This run uses the ASAP7 PDK with modified .lib files. The gates' delay, capacitance and power values were changed, so the results differ from those of the original ASAP7. The other PDK files (.lef, .gds, wire RC) are unchanged.

File: config.mk
export PLATFORM = asap7
export DESIGN_NAME = ibex_tl_bridge
export DESIGN_NICKNAME = d
export VERILOG_FILES = /design/src/rtl/ibex_tl_pkg.sv /design/src/rtl/ibex_tl_bridge_fifo.sv /design/src/rtl/ibex_tl_bridge.sv
export SDC_FILE = /design/constraint.sdc
export NUM_CORES = 1
export LEC_CHECK = 0
export ABC_AREA = 1
export BC_NLDM_LIB_FILES = /design/modified/asap7sc7p5t_AO_RVT_FF_nldm_211120.lib /design/modified/asap7sc7p5t_INVBUF_RVT_FF_nldm_220122.lib /design/modified/asap7sc7p5t_OA_RVT_FF_nldm_211120.lib /design/modified/asap7sc7p5t_SIMPLE_RVT_FF_nldm_211120.lib /design/modified/asap7sc7p5t_SEQ_RVT_FF_nldm_220123.lib
export CAP_MARGIN = 20
export CORE_MARGIN = 0.5
export CORE_UTILIZATION = 45
export CORNER = BC
export DETAILED_ROUTE_END_ITERATION = 12
export DONT_BUFFER_PORTS = 1
export PLACE_DENSITY_LB_ADDON = 0.2
export REMOVE_ABC_BUFFERS = 1
export SYNTH_ARGS = -nofsm -noshare
export SYNTH_HDL_FRONTEND = slang
export SYNTH_HIERARCHICAL = 1
export SYNTH_MINIMUM_KEEP_SIZE = 0
export SYNTH_SLANG_ARGS = --single-unit
File: constraint.sdc
# times in ps, capacitances in fF
create_clock -name clock -period 199 [get_ports clock]
set_input_delay 29.85 -clock clock [delete_from_list [all_inputs] [get_ports clock]]
set_output_delay 29.85 -clock clock [all_outputs]
set_load 1 [all_outputs]
File: src/rtl/ibex_tl_pkg.sv
// rtl/ibex_tl_pkg.sv - TL-UL opcode constants and A/D channel field widths
//
// Shared by the Ibex-to-TL-UL bridge and its sub-modules.
// Contents: A/D field widths, A-channel opcodes (Get, PutFullData,
// PutPartialData), D-channel opcodes (AccessAck, AccessAckData) and a helper
// that selects the A opcode from the core's write enable and byte enables.

package ibex_tl_pkg;

  localparam int TL_OPCODE_W = 3;
  localparam int TL_PARAM_W  = 3;
  localparam int TL_SIZE_W   = 2;
  localparam int TL_SOURCE_W = 8;
  localparam int TL_ADDR_W   = 32;
  localparam int TL_MASK_W   = 4;
  localparam int TL_DATA_W   = 32;

  typedef enum logic [TL_OPCODE_W-1:0] {
    TL_PUT_FULL_DATA    = 3'd0,
    TL_PUT_PARTIAL_DATA = 3'd1,
    TL_GET              = 3'd4
  } tl_a_op_e;

  typedef enum logic [TL_OPCODE_W-1:0] {
    TL_ACCESS_ACK      = 3'd0,
    TL_ACCESS_ACK_DATA = 3'd1
  } tl_d_op_e;

  // A full-word write is PutFullData; any write with a byte hole is partial.
  function automatic tl_a_op_e tl_a_opcode(input logic we, input logic [TL_MASK_W-1:0] be);
    if (!we) begin
      return TL_GET;
    end else if (be == 4'hF) begin
      return TL_PUT_FULL_DATA;
    end else begin
      return TL_PUT_PARTIAL_DATA;
    end
  endfunction

endpackage

File: src/rtl/ibex_tl_bridge_fifo.sv
// rtl/ibex_tl_bridge_fifo.sv - in-order 1-bit request-type FIFO
//
// Ports:
//   clock, reset        sole clock, synchronous active-high reset
//   push, push_data     enqueue one entry (ignored when full)
//   pop                 dequeue the head entry (ignored when empty)
//   pop_data            current head entry
//   full, empty         occupancy flags

module ibex_tl_bridge_fifo #(
  parameter int DEPTH = 2
) (
  input  logic clock,
  input  logic reset,
  input  logic push,
  input  logic push_data,
  input  logic pop,
  output logic pop_data,
  output logic full,
  output logic empty
);

  localparam int PTR_W = (DEPTH > 1) ? $clog2(DEPTH) : 1;
  localparam int CNT_W = $clog2(DEPTH + 1);
  localparam logic [PTR_W-1:0] LAST_PTR = PTR_W'(DEPTH - 1);
  localparam logic [CNT_W-1:0] DEPTH_C  = CNT_W'(DEPTH);

  logic [DEPTH-1:0] mem;
  logic [PTR_W-1:0] wr_ptr;
  logic [PTR_W-1:0] rd_ptr;
  logic [CNT_W-1:0] cnt;
  logic             push_ok;
  logic             pop_ok;

  assign full     = (cnt == DEPTH_C);
  assign empty    = (cnt == '0);
  assign push_ok  = push && !full;
  assign pop_ok   = pop && !empty;
  assign pop_data = mem[rd_ptr];

  // Entry storage needs no reset: an entry is only read after it was written.
  always_ff @(posedge clock) begin
    if (push_ok) begin
      mem[wr_ptr] <= push_data;
    end
  end

  always_ff @(posedge clock) begin
    if (reset) begin
      wr_ptr <= '0;
      rd_ptr <= '0;
      cnt    <= '0;
    end else begin
      if (push_ok) begin
        wr_ptr <= (wr_ptr == LAST_PTR) ? '0 : wr_ptr + 1'b1;
      end
      if (pop_ok) begin
        rd_ptr <= (rd_ptr == LAST_PTR) ? '0 : rd_ptr + 1'b1;
      end
      if (push_ok && !pop_ok) begin
        cnt <= cnt + 1'b1;
      end else if (!push_ok && pop_ok) begin
        cnt <= cnt - 1'b1;
      end
    end
  end

endmodule

File: src/rtl/ibex_tl_bridge.sv
// rtl/ibex_tl_bridge.sv - Ibex core data bus to TL-UL host bridge
//
// Optional feature macro: IBEX_TL_BRIDGE_PROTO_CHECK_EN (D-channel opcode /
// source checking and sticky io_protocol_err_o; tied off when undefined).
//
// Ports:
//   clock, reset                 sole clock, synchronous active-high reset
//   io_req_i .. io_wdata_i       core request side (req/we/be/addr/wdata)
//   io_gnt_o                     request accepted this cycle
//   io_rvalid_o/rdata_o/err_o    registered response, one per granted request
//   io_a_*                       TL-UL A channel (host -> device)
//   io_d_*                       TL-UL D channel (device -> host)
//   io_protocol_err_o            sticky protocol-violation flag

module ibex_tl_bridge
  import ibex_tl_pkg::*;
#(
  parameter int MAX_OUTSTANDING = 2,
  parameter int SOURCE_ID       = 0
) (
  input  logic                   clock,
  input  logic                   reset,
  input  logic                   io_req_i,
  output logic                   io_gnt_o,
  output logic                   io_rvalid_o,
  input  logic                   io_we_i,
  input  logic [TL_MASK_W-1:0]   io_be_i,
  input  logic [TL_ADDR_W-1:0]   io_addr_i,
  input  logic [TL_DATA_W-1:0]   io_wdata_i,
  output logic [TL_DATA_W-1:0]   io_rdata_o,
  output logic                   io_err_o,
  output logic                   io_a_valid_o,
  input  logic                   io_a_ready_i,
  output logic [TL_OPCODE_W-1:0] io_a_opcode_o,
  output logic [TL_PARAM_W-1:0]  io_a_param_o,
  output logic [TL_SIZE_W-1:0]   io_a_size_o,
  output logic [TL_SOURCE_W-1:0] io_a_source_o,
  output logic [TL_ADDR_W-1:0]   io_a_address_o,
  output logic [TL_MASK_W-1:0]   io_a_mask_o,
  output logic [TL_DATA_W-1:0]   io_a_data_o,
  input  logic                   io_d_valid_i,
  output logic                   io_d_ready_o,
  input  logic [TL_OPCODE_W-1:0] io_d_opcode_i,
  input  logic [TL_SOURCE_W-1:0] io_d_source_i,
  input  logic [TL_DATA_W-1:0]   io_d_data_i,
  input  logic                   io_d_denied_i,
  output logic                   io_protocol_err_o
);

  localparam logic [2:0] MAX_CNT = 3'(MAX_OUTSTANDING);

  logic [2:0]           count;
  logic                 gnt;
  logic                 d_accept;
  logic                 head_is_write;
  logic                 fifo_full;
  logic                 fifo_empty;
  logic                 unused_fifo_flags;
  logic                 proto_mismatch;
  logic                 rvalid_q;
  logic                 err_q;
  logic [TL_DATA_W-1:0] rdata_q;

  // A channel: valid only while a slot is free; the count is registered so a
  // slot freed by this cycle's response is not reusable until the next cycle.
  assign io_a_valid_o   = io_req_i && (count < MAX_CNT);
  assign gnt            = io_a_valid_o && io_a_ready_i;
  assign io_gnt_o       = gnt;
  assign io_a_opcode_o  = tl_a_opcode(io_we_i, io_be_i);
  assign io_a_param_o   = '0;
  assign io_a_size_o    = 2'd2;
  assign io_a_source_o  = TL_SOURCE_W'(SOURCE_ID);
  assign io_a_address_o = io_addr_i;
  assign io_a_mask_o    = io_be_i;
  assign io_a_data_o    = io_wdata_i;

  // D channel is always accepted; beats with nothing outstanding are dropped.
  assign io_d_ready_o = 1'b1;
  assign d_accept     = io_d_valid_i && (count != '0);

  ibex_tl_bridge_fifo #(
    .DEPTH(MAX_OUTSTANDING)
  ) u_type_fifo (
    .clock    (clock),
    .reset    (reset),
    .push     (gnt),
    .push_data(io_we_i),
    .pop      (d_accept),
    .pop_data (head_is_write),
    .full     (fifo_full),
    .empty    (fifo_empty)
  );

  // Occupancy is tracked by count; the FIFO flags mirror it.
  assign unused_fifo_flags = fifo_full ^ fifo_empty;

  always_ff @(posedge clock) begin
    if (reset) begin
      count <= '0;
    end else if (gnt && !d_accept) begin
      count <= count + 3'd1;
    end else if (!gnt && d_accept) begin
      count <= count - 3'd1;
    end
  end

`ifdef IBEX_TL_BRIDGE_PROTO_CHECK_EN
  logic             proto_err_q;
  logic             d_drop;
  tl_d_op_e         exp_d_op;

  assign exp_d_op       = head_is_write ? TL_ACCESS_ACK : TL_ACCESS_ACK_DATA;
  assign proto_mismatch = (io_d_opcode_i != exp_d_op) ||
                          (io_d_source_i != TL_SOURCE_W'(SOURCE_ID));
  assign d_drop         = io_d_valid_i && (count == '0);

  always_ff @(posedge clock) begin
    if (reset) begin
      proto_err_q <= 1'b0;
    end else if ((d_accept && proto_mismatch) || d_drop) begin
      proto_err_q <= 1'b1;
    end
  end

  assign io_protocol_err_o = proto_err_q;
`else
  logic unused_d_fields;

  assign proto_mismatch    = 1'b0;
  assign unused_d_fields   = ^{io_d_opcode_i, io_d_source_i};
  assign io_protocol_err_o = 1'b0;
`endif

  // Response register: writes return zero data; rdata/err hold between beats.
  always_ff @(posedge clock) begin
    if (reset) begin
      rvalid_q <= 1'b0;
      err_q    <= 1'b0;
      rdata_q  <= '0;
    end else begin
      rvalid_q <= d_accept;
      if (d_accept) begin
        err_q   <= io_d_denied_i || proto_mismatch;
        rdata_q <= head_is_write ? '0 : io_d_data_i;
      end
    end
  end

  assign io_rvalid_o = rvalid_q;
  assign io_err_o    = err_q;
  assign io_rdata_o  = rdata_q;

endmodule

File: asap7_excerpts/config.mk
# Some lines of asap7/config.mk
# The design's config.mk overrides what is set with ?=.
export DONT_USE_CELLS          = *x1p*_ASAP7* *xp*_ASAP7*
export DONT_USE_CELLS          += SDF* ICG*
export IO_PLACER_H             ?= M4
export IO_PLACER_V             ?= M5
export PLACE_DENSITY ?= 0.60
export MIN_ROUTING_LAYER       ?= M2
export MIN_CLK_ROUTING_LAYER   ?= M4
export MAX_ROUTING_LAYER       ?= M7
File: asap7_excerpts/tech.lef
# Some lines of asap7/lef/asap7_tech_1x_201209.lef
LAYER M2
  TYPE ROUTING ;
  DIRECTION HORIZONTAL ;
  WIDTH 0.018 ;
  PITCH 0.045 0.036 ;
END M2
LAYER M3
  TYPE ROUTING ;
  DIRECTION VERTICAL ;
  PITCH 0.036 ;
  WIDTH 0.018 ;
END M3
LAYER M4
  TYPE ROUTING ;
  DIRECTION HORIZONTAL ;
  PITCH 0.048 ;
  WIDTH 0.024 ;
END M4
LAYER M5
  TYPE ROUTING ;
  DIRECTION VERTICAL ;
  PITCH 0.048 ;
  WIDTH 0.024 ;
END M5
LAYER M6
  TYPE ROUTING ;
  DIRECTION HORIZONTAL ;
  PITCH 0.064 ;
  WIDTH 0.032 ;
END M6
LAYER M7
  TYPE ROUTING ;
  DIRECTION VERTICAL ;
  PITCH 0.064 ;
  WIDTH 0.032 ;
  TYPE ROUTING ;
  DIRECTION VERTICAL ;
END M7
# Some lines of asap7/lef/asap7sc7p5t_28_R_1x_220121a.lef
SITE asap7sc7p5t
  CLASS CORE ;
  SIZE 0.054 BY 0.270 ;
END asap7sc7p5t
File: asap7_excerpts/setRC.tcl
# Some lines of asap7/setRC.tcl
# kohm/um and fF/um, for estimates until the routed wires are extracted.
set_layer_rc -layer M2 -resistance 4.62311E-02 -capacitance 1.84542E-01
set_layer_rc -layer M3 -resistance 3.63251E-02 -capacitance 1.53955E-01
set_layer_rc -layer M4 -resistance 2.03083E-02 -capacitance 1.89434E-01
set_layer_rc -layer M5 -resistance 1.93005E-02 -capacitance 1.71593E-01
set_layer_rc -layer M6 -resistance 1.18619E-02 -capacitance 1.76146E-01
set_layer_rc -layer M7 -resistance 1.25311E-02 -capacitance 1.47030E-01
set_wire_rc -signal -resistance 3.23151E-02 -capacitance 1.73323E-01
set_wire_rc -clock -resistance 5.13971E-02 -capacitance 1.44549E-01
File: asap7_excerpts/modified/cells.lib
/* modified .lib: these are not the original PDK's values */
/* An excerpt, not the whole library; the values are the modified ones that the flow read. Cells:
   for some kinds of gate, the type with the most total area after synthesis of run 1. It also
   covers part of the worst setup path after synthesis of run 1. Some of that path's arcs have their
   delay table, with only the index points near the path's slews and loads. Where several tables fit
   an arc's edges, the slowest sets its delay; tables that set no delay on this path are left out.
   The other tables are samples, cut to their first index points. Units and nominal conditions, the
   same in each file, are given once. Everything else is left out. */
/* /design/modified/asap7sc7p5t_AO_RVT_FF_nldm_211120.lib (modified) */
library (asap7sc7p5t_AO_RVT_FF_nldm_211120) {
  delay_model : table_lookup;
  capacitive_load_unit (1,ff);
  leakage_power_unit : "1pW";
  time_unit : "1ps";
  voltage_unit : "1V";
  nom_voltage : 0.77;
  lu_table_template (delay_template_7x7_x1) {
    variable_1 : input_net_transition;
    variable_2 : total_output_net_capacitance;
  }
  cell (AO21x1_ASAP7_75t_R) {
    area : 0.08748;
    leakage_power () {
      value : 44.2882;
    }
    pin (Y) {
      direction : output;
      function : "(A1 * A2) + (B)";
      timing () {
        related_pin : "B";
        timing_sense : positive_unate;
        timing_type : combinational;
        when : "(!A1 * A2)";
        cell_fall (delay_template_7x7_x1) {
          index_1 ("10, 20, 40");
          index_2 ("0.72, 1.44, 2.88");
          values ( \
            "23.507, 26.6967, 32.2172", \
            "26.5564, 29.7777, 35.3316", \
            "31.2652, 34.6096, 40.2776" \
          );
        }
      }
    }
    pin (A1) {
      direction : input;
      capacitance : 0.700609;
    }
    pin (A2) {
      direction : input;
      capacitance : 0.716615;
    }
    pin (B) {
      direction : input;
      capacitance : 0.716943;
    }
  }
  cell (AO21x2_ASAP7_75t_R) {
    area : 0.10206;
    pin (Y) {
      direction : output;
      function : "(A1 * A2) + (B)";
      timing () {
        related_pin : "A2";
        timing_sense : positive_unate;
        timing_type : combinational;
        cell_rise (delay_template_7x7_x1) {
          index_1 ("10, 20, 40");
          index_2 ("1.44, 2.88");
          values ( \
            "24.2005, 27.8413", \
            "27.9997, 31.6792", \
            "33.4944, 37.2329" \
          );
        }
      }
    }
    pin (A1) {
      direction : input;
      capacitance : 0.700188;
    }
    pin (A2) {
      direction : input;
      capacitance : 0.718181;
    }
    pin (B) {
      direction : input;
      capacitance : 0.718466;
    }
  }
}
/* /design/modified/asap7sc7p5t_INVBUF_RVT_FF_nldm_220122.lib (modified) */
library (asap7sc7p5t_INVBUF_RVT_FF_nldm_211120) {
  lu_table_template (delay_template_7x7_x1) {
    variable_1 : input_net_transition;
    variable_2 : total_output_net_capacitance;
  }
  power_lut_template (power_template_7x7_x1) {
    variable_1 : input_transition_time;
    variable_2 : total_output_net_capacitance;
  }
  cell (BUFx2_ASAP7_75t_R) {
    area : 0.0729;
    leakage_power () {
      value : 56.5361;
    }
    pin (Y) {
      direction : output;
      function : "A";
      timing () {
        related_pin : "A";
        timing_sense : positive_unate;
        timing_type : combinational;
        cell_fall (delay_template_7x7_x1) {
          index_1 ("10, 20");
          index_2 ("2.88, 5.76, 11.52, 23.04");
          values ( \
            "18.9696, 23.1344, 30.7683, 45.5893", \
            "22.4173, 26.5851, 34.1726, 48.9854" \
          );
        }
      }
      internal_power () {
        related_pin : "A";
        rise_power (power_template_7x7_x1) {
          index_1 ("5, 10, 20");
          index_2 ("1.44, 2.88");
          values ( \
            "0.317683, 0.33218", \
            "0.308174, 0.320798", \
            "0.3001, 0.30892" \
          );
        }
      }
    }
    pin (A) {
      direction : input;
      capacitance : 0.559731;
    }
  }
  cell (INVx1_ASAP7_75t_R) {
    area : 0.04374;
    leakage_power () {
      value : 19.8959;
    }
    pin (Y) {
      direction : output;
      function : "!A";
      timing () {
        related_pin : "A";
        timing_sense : negative_unate;
        timing_type : combinational;
        cell_rise (delay_template_7x7_x1) {
          index_1 ("5, 10");
          index_2 ("0.72, 1.44, 2.88");
          values ( \
            "8.7517, 12.0794, 18.5956", \
            "11.2422, 14.9131, 21.3999" \
          );
        }
      }
    }
    pin (A) {
      direction : input;
      capacitance : 0.676879;
    }
  }
}
/* /design/modified/asap7sc7p5t_OA_RVT_FF_nldm_211120.lib (modified) */
library (asap7sc7p5t_OA_RVT_FF_nldm_211120) {
  lu_table_template (delay_template_7x7_x1) {
    variable_1 : input_net_transition;
    variable_2 : total_output_net_capacitance;
  }
  cell (OAI21x1_ASAP7_75t_R) {
    area : 0.11664;
    leakage_power () {
      value : 70.5124;
    }
    pin (Y) {
      direction : output;
      function : "(!A1 * !A2) + (!B)";
      timing () {
        related_pin : "A1";
        timing_sense : negative_unate;
        timing_type : combinational;
        cell_rise (delay_template_7x7_x1) {
          index_1 ("5, 10");
          index_2 ("0.72, 1.44");
          values ( \
            "6.70921, 8.39524", \
            "8.03398, 9.69355" \
          );
        }
      }
    }
    pin (A1) {
      direction : input;
      capacitance : 1.49944;
    }
    pin (A2) {
      direction : input;
      capacitance : 1.30549;
    }
    pin (B) {
      direction : input;
      capacitance : 1.66846;
    }
  }
}
/* /design/modified/asap7sc7p5t_SIMPLE_RVT_FF_nldm_211120.lib (modified) */
library (asap7sc7p5t_SIMPLE_RVT_FF_nldm_250407) {
  lu_table_template (delay_template_7x7) {
    variable_1 : input_net_transition;
    variable_2 : total_output_net_capacitance;
  }
  power_lut_template (power_template_7x7) {
    variable_1 : input_transition_time;
    variable_2 : total_output_net_capacitance;
  }
  cell (AND3x1_ASAP7_75t_R) {
    area : 0.08748;
    cell_leakage_power : 39.3342;
    leakage_power () {
      value : 39.3342;
    }
    pin (Y) {
      direction : output;
      function : "(A * B * C)";
      timing () {
        related_pin : "A";
        timing_sense : positive_unate;
        timing_type : combinational;
        cell_rise (delay_template_7x7) {
          index_1 ("5, 10");
          index_2 ("0.72, 1.44");
          values ( \
            "16.3551, 19.0132", \
            "17.659, 20.3023" \
          );
        }
      }
    }
    pin (A) {
      direction : input;
      capacitance : 0.555324;
    }
    pin (B) {
      direction : input;
      capacitance : 0.52058;
    }
    pin (C) {
      direction : input;
      capacitance : 0.548604;
    }
  }
  cell (NAND2x1_ASAP7_75t_R) {
    area : 0.08748;
    cell_leakage_power : 35.0509;
    leakage_power () {
      value : 35.0509;
    }
    pin (Y) {
      direction : output;
      function : "(!A) + (!B)";
      timing () {
        related_pin : "A";
        timing_sense : negative_unate;
        timing_type : combinational;
        cell_rise (delay_template_7x7) {
          index_1 ("5, 10");
          index_2 ("0.72, 1.44");
          values ( \
            "10.2365, 12.8795", \
            "12.4001, 15.0588" \
          );
        }
      }
    }
    pin (A) {
      direction : input;
      capacitance : 1.13293;
    }
    pin (B) {
      direction : input;
      capacitance : 1.13458;
    }
  }
  cell (NOR2x1_ASAP7_75t_R) {
    area : 0.08748;
    cell_leakage_power : 37.157;
    leakage_power () {
      value : 37.157;
    }
    pin (Y) {
      direction : output;
      function : "(!A * !B)";
      timing () {
        related_pin : "B";
        timing_sense : negative_unate;
        timing_type : combinational;
        cell_fall (delay_template_7x7) {
          index_1 ("10, 20, 40");
          index_2 ("0.72, 1.44");
          values ( \
            "8.58343, 10.9775", \
            "10.6605, 13.8261", \
            "13.4506, 17.5654" \
          );
        }
      }
      internal_power () {
        related_pin : "B";
        rise_power (power_template_7x7) {
          index_1 ("5, 10");
          index_2 ("0.72, 1.44, 2.88");
          values ( \
            "0.60026, 0.614132, 0.625289", \
            "0.584837, 0.596341, 0.611502" \
          );
        }
      }
    }
    pin (A) {
      direction : input;
      capacitance : 1.24196;
    }
    pin (B) {
      direction : input;
      capacitance : 1.25878;
    }
  }
  cell (OR2x4_ASAP7_75t_R) {
    area : 0.11664;
    cell_leakage_power : 149.106;
    leakage_power () {
      value : 149.106;
    }
    pin (Y) {
      direction : output;
      function : "(A) + (B)";
      timing () {
        related_pin : "A";
        timing_sense : positive_unate;
        timing_type : combinational;
        cell_rise (delay_template_7x7) {
          index_1 ("5, 10");
          index_2 ("2.88, 5.76, 11.52");
          values ( \
            "18.8699, 21.5048, 25.9544", \
            "20.4213, 23.0588, 27.5022" \
          );
        }
      }
    }
    pin (A) {
      direction : input;
      capacitance : 0.70481;
    }
    pin (B) {
      direction : input;
      capacitance : 0.703465;
    }
  }
  cell (TIEHIx1_ASAP7_75t_R) {
    area : 0.04374;
    cell_leakage_power : 0.804307;
    leakage_power () {
      value : 0.804307;
    }
    pin (H) {
      direction : output;
      function : "1";
    }
  }
  cell (XOR2x2_ASAP7_75t_R) {
    area : 0.16038;
    cell_leakage_power : 102.518;
    leakage_power () {
      value : 102.518;
    }
    pin (Y) {
      direction : output;
      function : "(A * !B) + (!A * B)";
      timing () {
        related_pin : "A";
        timing_sense : non_unate;
        timing_type : combinational;
        cell_rise (delay_template_7x7) {
          index_1 ("5, 10, 20");
          index_2 ("1.44, 2.88");
          values ( \
            "21.8279, 24.2709", \
            "23.2145, 25.6613", \
            "25.6259, 28.0747" \
          );
        }
      }
    }
    pin (A) {
      direction : input;
      capacitance : 0.926118;
    }
    pin (B) {
      direction : input;
      capacitance : 1.00602;
    }
  }
}
/* /design/modified/asap7sc7p5t_SEQ_RVT_FF_nldm_220123.lib (modified) */
library (asap7sc7p5t_SEQ_RVT_FF_nldm_220123) {
  lu_table_template (delay_template_7x7) {
    variable_1 : input_net_transition;
    variable_2 : total_output_net_capacitance;
  }
  power_lut_template (passive_power_template_7x1) {
    variable_1 : input_transition_time;
  }
  cell (DFFHQNx1_ASAP7_75t_R) {
    area : 0.2916;
    leakage_power () {
      value : 97.9537;
    }
    pin (QN) {
      direction : output;
      function : "IQN";
      timing () {
        related_pin : "CLK";
        timing_sense : non_unate;
        timing_type : rising_edge;
        cell_rise (delay_template_7x7) {
          index_1 ("5, 10");
          index_2 ("2.88, 5.76, 11.52");
          values ( \
            "51.8901, 63.0124, 82.4815", \
            "53.7681, 64.9153, 84.4005" \
          );
        }
      }
    }
    pin (CLK) {
      direction : input;
      capacitance : 0.50113;
      internal_power () {
        when : "(!D * !QN)";
        fall_power (passive_power_template_7x1) {
          index_1 ("5, 10");
          values ( \
            "1.1825, 1.17295" \
          );
        }
      }
    }
    pin (D) {
      direction : input;
      capacitance : 0.596496;
    }
    ff (IQN,IQNN) {
      clocked_on : "CLK";
      next_state : "!D";
    }
  }
}
The following results are with the modified .lib, not the original.
Cells and area after synthesis of run 1, for the excerpt's cell types --
Cells by type:
- DFFHQNx1 | count 43, total area 12.539 um^2
- BUFx2 | count 96, total area 6.998 um^2
- NOR2x1 | count 39, total area 3.412 um^2
- INVx1 | count 77, total area 3.368 um^2
- AND3x1 | count 35, total area 3.062 um^2
- AO21x1 | count 24, total area 2.100 um^2
- OAI21x1 | count 11, total area 1.283 um^2
- AO21x2 | count 9, total area 0.919 um^2
- NAND2x1 | count 5, total area 0.437 um^2
- XOR2x2 | count 2, total area 0.321 um^2
- OR2x4 | count 1, total area 0.117 um^2
- TIEHIx1 | count 1, total area 0.044 um^2
- other types (15) | count 28, total area 3.120 um^2
- all cells | count 371, total area 37.718 um^2

Cell delays on the worst setup path before layout of run 1 --
Ideal clock, no wire load.
Launch: path type register -> register, launch clock arrival 0.0 ps
Arc by arc:
- DFFHQNx1 | pins CLK -> QN, transitions rise -> rise, input slew 0.0 ps, fanout 3, load 2.98 fF, cell delay 50.4 ps
- NOR2x1 | pins B -> Y, transitions rise -> fall, input slew 32.3 ps, fanout 1, load 0.72 fF, cell delay 12.4 ps
- AO21x1 | pins B -> Y, transitions fall -> fall, input slew 14.6 ps, fanout 1, load 0.56 fF, cell delay 24.2 ps
- BUFx2 | pins A -> Y, transitions fall -> fall, input slew 10.2 ps, fanout 5, load 4.16 fF, cell delay 20.9 ps
- BUFx2 | pins A -> Y, transitions fall -> fall, input slew 14.8 ps, fanout 10, load 12.42 fF, cell delay 33.6 ps
- NOR2x1 | pins A -> Y, transitions fall -> rise, input slew 36.7 ps, fanout 1, load 0.72 fF, cell delay 13.9 ps
- AO21x2 | pins A2 -> Y, transitions rise -> rise, input slew 14.7 ps, fanout 1, load 0.60 fF, cell delay 23.8 ps
End of the path: arrival time 179.1 ps, required time 180.3 ps, path slack 1.2 ps

The following results are with the modified .lib, not the original.
==> flow_summary.ini, run 1 <==
[timing]
timing.fmax_ghz = 4.97
finalSetupTns_ps = -13.5
setup_viol = 9
worst_pin_slew_ps = 72.0
hold_violations = 0
rsz0062_at_grt = yes
fin_crit_sh_pct = 101
slew_viol_final = 0
period_needed_ps = 201
skew_ps = 3.95
layout_setup_ws_ps = -2.05
slew_headroom_pct = 77.5

[floorplan]
die_w_um = 10.1
start_util_pct = 46.4
coreArea_um2 = 80.8
die_area_um2 = 103
die_h_um = 10.1
io_pins = 240
rows = 33

[outcome]
status = complete, but fails checks
violations = setup timing

[setup_path]
cp_top_family = flip-flops
end_kind = register
crit_arrival_ps = 236
start_kind = register
path_cells = BUFx3 -> NAND2x2 -> OAI21x1 -> BUFx6f -> AND3x1 -> AO21x1
cp_num_buf_inv = 2
rr_endpoint = io_rdata_o[18]$_SDFFE_PP0P_
critPathKind = reg -> reg
critPathMaxFanout = 33
worst_ep_required_time_ps = 234
slowest_delay_ps = 53
r2r-start = count[2]$_SDFFE_PP0P_
ff2ff_path_depth = 6
cp_slowest_cell = DFFHQNx1
r2r_slack_ps = -2
cp.depth = 6

[route]
vias_per_cell = 6.21
drc_errors = 0
drtIter0Drc = 32
wl_per_cell_um = 2.96
drt_first_pass_iters = 4
wl_um = 1150
vias = 2415
postRouteAntennaNets = 0

[clock_tree]
htreeDepth = 2
cts_root_buf = BUFx2
clock-sinks = 43
numCtsBuffers = 5
cts.clk_slew.worst_paths_ps = 36
clk_path_buf_depth = 2
cts_tree = done
clk_latency_ps = 46

[logic_synthesis]
netlist_area_um2 = 37.5
avgSynthCellArea_um2 = 0.102
ys_warn_count = 33
syn_inst = 369

[place]
gp_congestion = 0.599
place_area_um2 = 33.7
dpl.cell_count = 359
hpwlAfterDp_um = 964
port_buffers = 0

[layout]
areaGrowthSynthToFinish_pct = -4.04
diodes = 0
final_area_um2 = 36.0
final_nets = 440
drive_gt1_share_pct = 22.3
final_cells = 389
postLayoutCoreUtil_pct = 44.6

[power_and_ir_drop]
p_per_area_nw_per_um2 = 38500
ir_drop_v = 0.0103
power_w = 0.00139
p_leak_nw = 14.2

[grt]
grt_pass1_wl_um = 1480
globalRouteOverflowTotal = 0
m2_usage_pct = 16.4
use_m3_pct = 13.3
grt.m4_usage_pct = 22.0
grt_pass1_vias = 2137
grt_max_degree = 34
grt-busiest-layer = M4
grt_use_total_pct = 13.6

[job]
max_cap_violations = 0

[worst_hold_path]
hold_depth = 3
hp-class = in -> reg
min_from = io_d_data_i[6]
hold_path_end = io_rdata_o[6]$_SDFFE_PP0P_
## worst register-to-register path, delay by kind of cell (launching register included)
kind	cells	stage delay, ps
DFF	1	53
buffers and inverters	2	44
AOI/OAI and AO/OA	2	39
and+or+nand+nor	2	55
## registers in the layout (all words and copies together), names as in the netlist
register            cells
io_err_o                1
io_rdata_o             32
u_type_fifo/rd_ptr      1
u_type_fifo/wr_ptr      1
u_type_fifo/mem         2
count                   3
io_rvalid_o             1
u_type_fifo/cnt         2
## metrics by stage
stage | worst slack (ps) | hold slack (ps)
2_1_floorplan | -121 | 25.3
3_3_place_gp | 12.0 | 26.2
4_1_cts | 9.74 | 0.0888
5_1_grt | -6.22 | 0.109
6_report | -2.05 | 0.688
3_5_place_dp | 10.6 | 26.3
## how the worst max path moves through the flow
stage | startpoint | to | slack, ps
3_3_place_gp | count[2]$_SDFFE_PP0P_ | io_rdata_o[27]$_SDFFE_PP0P_ | 12
3_5_place_dp | count[2]$_SDFFE_PP0P_ | io_rdata_o[27]$_SDFFE_PP0P_ | 11
2_1_floorplan | u_type_fifo/mem[0]$_DFFE_PP_ | io_rdata_o[0]$_SDFFE_PP0P_ | -121
5_1_grt | count[2]$_SDFFE_PP0P_ | io_rdata_o[18]$_SDFFE_PP0P_ | -6
4_1_cts | count[2]$_SDFFE_PP0P_ | io_rdata_o[6]$_SDFFE_PP0P_ | 10
6_report | count[2]$_SDFFE_PP0P_ | io_rdata_o[18]$_SDFFE_PP0P_ | -2
## layout by cell type (no fill, tap or decap), drive strengths merged, types with 2 or more instances in the layout
cell type and instances:
INV 83, DFFHQN 43, NOR2 39, BUF 38
AND3 35, AO21 33, TIELO 14, OAI21 11
OA21 10, NAND2 6, XOR2 2, TIEHI 2
AND4 2
## cell type report
cell class / instances / area [µm²]
well taps: 66 / 1.92
flip-flops and latches: 43 / 12.5
repair buffers: 33 / 2.99
clock buffers: 5 / 0.365
inverters: 80 / 3.65
fillers: 440 / 44.8
multi-input cells: 143 / 13.6
clock inverters: 3 / 0.233
tie cells: 16 / 0.700
## where the power goes
| part | switching, W | leakage [nW] | internal (W) | total (W) |
|---|---|---|---|---|
| logic | 0.000258 | 9.36 | 0.000229 | 0.000487 |
| clock network | 0.000117 | 0.241 | 0.0000620 | 0.000179 |
| registers | 0.0000282 | 4.58 | 0.000694 | 0.000722 |
## routing by layer
| metal | up-vias | wire, µm |
|---|---|---|
| M1 | 909 | - |
| M3 | 217 | 276 |
| M4 | 138 | 355 |
| M5 | 28 | 227 |
| M7 | - | 1 |
| M6 | 6 | 48 |
| M2 | 1117 | 244 |
## timing repair
| action | CTS | global route |
|---|---|---|
| pin swaps | 1 | 4 |
| endpoints found under the hold margin | 17 | 4 |
| setup endpoints to repair | 1 | 20 |
| setup buffers | 3 | 1 |
| gates resized for setup | 1 | 2 |
| hold buffers | 14 | 4 |
Power figures use the tool's default switching activity.
==> run 2: changes to the inputs <==
--- a/config.mk
+++ b/config.mk
@@ -13,7 +13,6 @@
 export CORNER = BC
 export DETAILED_ROUTE_END_ITERATION = 12
 export DONT_BUFFER_PORTS = 1
-export PLACE_DENSITY_LB_ADDON = 0.2
 export REMOVE_ABC_BUFFERS = 1
 export SYNTH_ARGS = -nofsm -noshare
 export SYNTH_HDL_FRONTEND = slang
The following results are with the modified .lib, not the original.
==> flow_summary.ini, run 2 (synthesis gave the netlist of run 1 again) <==
[layout]
nFillCells = 460
largest_reg_flops = 32
layout_common_cells = 77 x INVx1, 42 x DFFHQNx1, 38 x NOR2x1
areaGrowthSynthToFinish_pct = -4.35
diodes = 0
layout_commonest_cell = INVx1
drive_gt1_share_pct = 21.9
final_nets = 437
postLayoutCoreUtil_pct = 44.4

[power_and_ir_drop]
ir_drop_v = 0.00756
p_leak_nw = 14.1
power_w = 0.00143
p_per_area_nw_per_um2 = 40000

[setup_path]
critPathMaxFanout = 33
start_kind = register
cp_slowest_cell = DFFHQNx2
crit_end = io_rdata_o[29]$_SDFFE_PP0P_
cp.depth = 5
crit_arrival_ps = 229
r2r_slack_ps = 6
critPathKind = reg -> reg
rr_endpoint = io_rdata_o[29]$_SDFFE_PP0P_
ff2ff_path_depth = 5
cp_top_family = flip-flops
worst_ep_required_time_ps = 235
crit_start = count[2]$_SDFFE_PP0P_
slowest_delay_ps = 67
r2r-start = count[2]$_SDFFE_PP0P_
path_cells = NAND2x2 -> OAI21x1 -> NOR2x2 -> BUFx10 -> AO21x2
cp_num_buf_inv = 1
end_kind = register

[timing]
finalSetupTns_ps = 0
hold_violations = 0
setup_viol = 0
layout_setup_ws_ps = 6.04
slew_headroom_pct = 77.5
period_needed_ps = 193
timing.fmax_ghz = 5.18
rsz0062_at_grt = no
fin_crit_sh_pct = 97.0
worst_pin_slew_ps = 72.0
skew_ps = 4.21
slew_viol_final = 0

[route]
drt_first_pass_iters = 5
wl_um = 1130
vias = 2428
drtIter0Drc = 65
wl_per_cell_um = 2.92
vias_per_cell = 6.29
drc_errors = 0
postRouteAntennaNets = 0

[floorplan]
die_w_um = 10.1
start_util_pct = 46.4
die_area_um2 = 103
die_h_um = 10.1
rows = 33
io_pins = 240
coreArea_um2 = 80.8

[clock_tree]
cts_tree = done
clk_latency_ps = 45
cts.clk_slew.worst_paths_ps = 36
clock-sinks = 43
numCtsBuffers = 5
cts_root_buf = BUFx2
clk_path_buf_depth = 2
htreeDepth = 2

[place]
hpwlAfterDp_um = 951
place_ws_ps = 7.19
port_buffers = 0
gp_congestion = 0.605

[grt]
grt_pass1_vias = 2140
grt_pass1_wl_um = 1460
grt_use_total_pct = 13.1
grt_max_degree = 34
globalRouteOverflowTotal = 0

[worst_hold_path]
hp-class = in -> reg

[outcome]
status = completed

[job]
max_cap_violations = 0
## run 2: cell count changes in the layout (fill, tap and decap cells not counted)
cell | previous run | this run
BUFx16f | 0 | 1
INVx5 | 1 | 0
DFFHQNx1 | 43 | 42
INVx3 | 2 | 3
BUFx2 | 22 | 21
INVx2 | 1 | 0
BUFx6f | 4 | 2
DFFHQNx2 | 0 | 1
## run 2: tightest hold or removal path: cells and delay by family
kind            cells  cell delay (ps)
compound gates      1               20
simple gates        1                8
buf+inv             1                7
## run 2: final cells by class
| cell class | count | area (µm²) | share of cell area (%) |
|---|---|---|---|
| Inverter | 80 | 3.65 | 10.2 |
| Tie cell | 16 | 0.700 | 1.95 |
| Tap cell | 66 | 1.92 | 5.36 |
| Clock inverter | 2 | 0.146 | 0.406 |
| Clock buffer | 6 | 0.685 | 1.91 |
| Multi-Input combinational cell | 143 | 13.6 | 38.0 |
| Sequential cell | 43 | 12.6 | 35.0 |
| Timing Repair Buffer | 30 | 2.62 | 7.31 |
## run 2: repair_timing
| item | 4_1_cts | 5_1_grt |
|---|---|---|
| endpoints found under the setup margin | 1 | 25 |
| hold buffers | 10 | 6 |
| cloned | 0 | 0 |
| setup buffers | 2 | 2 |
| pin swaps | 1 | 2 |
| gates resized for setup | 1 | 2 |
| endpoints found under the hold margin | 11 | 6 |
## run 2: metal layers
| metal | part of all wire, % | track usage, % | vias up | wire, µm |
|---|---|---|---|---|
| M7 | 0 | 0 | - | 0 |
| M4 | 31 | 21.7 | 134 | 348 |
| M5 | 21 | 16.1 | 28 | 237 |
| M6 | 3.6 | 4.84 | 4 | 41 |
| M2 | 23 | 17.2 | 1133 | 259 |
| M1 | - | - | 903 | - |
| M3 | 21 | 11.9 | 226 | 239 |
## run 2: how the worst min path moves through the flow
stage / from / to / slack, ps / cells after the start
after floorplan: reset / u_type_fifo/rd_ptr$_SDFFE_PP0P_ / 25 / 1
after global placement: reset / count[0]$_SDFFE_PP0P_ / 27 / 1
after detailed placement: reset / u_type_fifo/rd_ptr$_SDFFE_PP0P_ / 27 / 1
after CTS: io_d_data_i[18] / io_rdata_o[18]$_SDFFE_PP0P_ / 0.0005 / 3
after global routing: io_d_data_i[24] / io_rdata_o[24]$_SDFFE_PP0P_ / 0.2 / 3
final: io_d_data_i[10] / io_rdata_o[10]$_SDFFE_PP0P_ / 0.3 / 3
## run 2: per-stage QoR
step	instances	cell area, µm²	hold slack (ps)
6_report	386	35.9	0.299
3_5_place_dp	358	33.5	26.8
2_1_floorplan	282	30.5	25.3
4_1_cts	378	35.2	0.000486
3_3_place_gp	358	33.5	26.6
5_1_grt	386	35.9	0.184
## run 2: power breakdown
part | leakage (nW) | internal, W | switching [W]
logic | 9.12 | 0.000218 | 0.000259
registers | 4.61 | 0.000694 | 0.0000262
clock network | 0.413 | 0.000121 | 0.000118
total | 14.1 | 0.00103 | 0.000403
==> run 3: changes to the inputs <==
--- a/config.mk
+++ b/config.mk
@@ -19,3 +19,4 @@
 export SYNTH_HIERARCHICAL = 1
 export SYNTH_MINIMUM_KEEP_SIZE = 0
 export SYNTH_SLANG_ARGS = --single-unit
+export TNS_END_PERCENT = 5
==> constraint.sdc (replaced) <==
# times in ps, capacitances in fF
create_clock -name clock -period 230 [get_ports clock]
set_input_delay 34.5 -clock clock [delete_from_list [all_inputs] [get_ports clock]]
set_output_delay 34.5 -clock clock [all_outputs]
set_load 1 [all_outputs]
The following results are with the modified .lib, not the original.
==> flow_summary.ini, run 3 (synthesis gave the netlist of run 1 again) <==
[setup_path]
path_cells = NAND2x2 -> OAI21x1 -> NOR2x2 -> BUFx6f -> AO21x2
worst_ep_required_time_ps = 274
end_kind = register
critPathKind = reg -> reg
rr_endpoint = io_rdata_o[26]$_SDFFE_PP0P_
r2r-start = count[1]$_SDFFE_PP0P_
slowest_delay_ps = 74
r2r_slack_ps = 17
ff2ff_path_depth = 5
cp_top_family = flip-flops
critPathMaxFanout = 33
cp_num_buf_inv = 1
cp_slowest_cell = DFFHQNx1
start_kind = register
crit_arrival_ps = 257

[worst_hold_path]
min_from = io_d_valid_i
hold_depth = 2
hp-class = in -> reg
hold_path_end = io_err_o$_SDFFE_PP0P_

[route]
drc_errors = 0
drtIter0Drc = 30
wl_per_cell_um = 3.04
vias = 2354
postRouteAntennaNets = 0
vias_per_cell = 6.41
wl_um = 1110
drt_first_pass_iters = 5

[clock_tree]
cts_root_buf = BUFx2
htreeDepth = 2
cts.clk_slew.worst_paths_ps = 30
cts_tree = done
cts_setup_buffers = 0
numCtsBuffers = 5
clk_latency_ps = 44
clk_path_buf_depth = 2
clock-sinks = 43

[power_and_ir_drop]
p_sw_share_pct = 28.0
comb_power_share_pct = 30.8
p_per_area_nw_per_um2 = 34800
p_leak_nw = 13.3
power_frac_seq_pct = 52.4
ir_drop_v = 0.00805
p_int_w = 0.000862
clockPowerShare_pct = 16.8
p_sw_w = 0.000335

[timing]
setup_viol = 0
rsz0062_at_grt = no
skew_ps = 2.89
fin_crit_sh_pct = 92.6
timing.fmax_ghz = 4.70
worst_pin_slew_ps = 74.1
hold_violations = 0
slew_viol_final = 0
holdWs_ps = 5.17
slew_headroom_pct = 76.8
period_needed_ps = 213

[floorplan]
coreArea_um2 = 80.8
die_area_um2 = 103
die_h_um = 10.1
start_util_pct = 46.4
io_pins = 240
rows = 33
die_w_um = 10.1

[layout]
final_cells = 367
diodes = 0
final_nets = 418
drive_gt1_share_pct = 16.3
largest_reg_flops = 32
areaGrowthSynthToFinish_pct = -8.51
layout_commonest_cell = INVx1
layout_common_cells = 77 x INVx1, 43 x DFFHQNx1, 38 x NOR2x1

[grt]
globalRouteOverflowTotal = 0
grt_pass1_vias = 2113
grt_pass1_wl_um = 1460
grt_max_degree = 34
grt_use_total_pct = 13.1

[place]
dpl.cell_count = 353
port_buffers = 0
hpwlAfterDp_um = 943
gp_congestion = 0.605

[outcome]
status = completed

[job]
max_cap_violations = 0
==> run 3: layout make-up <==
class                   count  area (µm²)
tie cells                  16       0.700
clock buffers               7       0.758
multi-input cells         143        13.6
fillers                   425        46.5
well taps                  66        1.92
inverters                  80        3.65
repair buffers             11        1.11
clock inverters             1      0.0583
flip-flops and latches     43        12.5
==> run 3: metrics by stage <==
stage          power [W]  cell area [µm²]  utilization, %  setup slack [ps]  setup TNS (ps)
6_report         0.00120             34.4            42.5              17.1               0
5_1_grt          0.00123             34.4            42.5              17.3               0
4_1_cts          0.00120             34.3            42.4              23.5               0
3_5_place_dp     0.00101             33.1            40.9              32.9               0
3_3_place_gp     0.00101             33.1            40.9              33.6               0
2_1_floorplan   0.000975             30.5               -             -90.3           -2760
==> run 3: repair_timing <==
action,CTS,global route
endpoints found under the hold margin,5,1
gates resized for setup,0,0
hold buffers,5,1
==> run 3: power groups by stage <==
stage                     Combinational, W  Sequential [W]  Clock [W]
after global routing              0.000387        0.000630   0.000210
after global placement            0.000360        0.000647          0
after detailed placement          0.000363        0.000647          0
final                             0.000369        0.000627   0.000201
after floorplan                   0.000330        0.000645          0
after CTS                         0.000371        0.000627   0.000203
==> run 3: how the worst max path moves through the flow <==
stage	slack (ps)	depth (start not counted)	start	end
6_report	17	5	count[1]$_SDFFE_PP0P_	io_rdata_o[26]$_SDFFE_PP0P_
5_1_grt	17	1	count[1]$_SDFFE_PP0P_	io_gnt_o
4_1_cts	24	5	count[1]$_SDFFE_PP0P_	count[0]$_SDFFE_PP0P_
3_5_place_dp	33	5	count[1]$_SDFFE_PP0P_	io_rdata_o[29]$_SDFFE_PP0P_
3_3_place_gp	34	5	count[1]$_SDFFE_PP0P_	io_rdata_o[29]$_SDFFE_PP0P_
2_1_floorplan	-90	4	u_type_fifo/mem[0]$_DFFE_PP_	io_rdata_o[0]$_SDFFE_PP0P_
==> run 3: per-layer routing <==
metal	up-vias	global-route usage [%]	wire [µm]
M1	865	-	-
M3	254	11.9	232
M4	134	21.8	347
M7	-	0	0
M2	1065	16.8	254
M6	4	4.84	41
M5	32	16.3	237
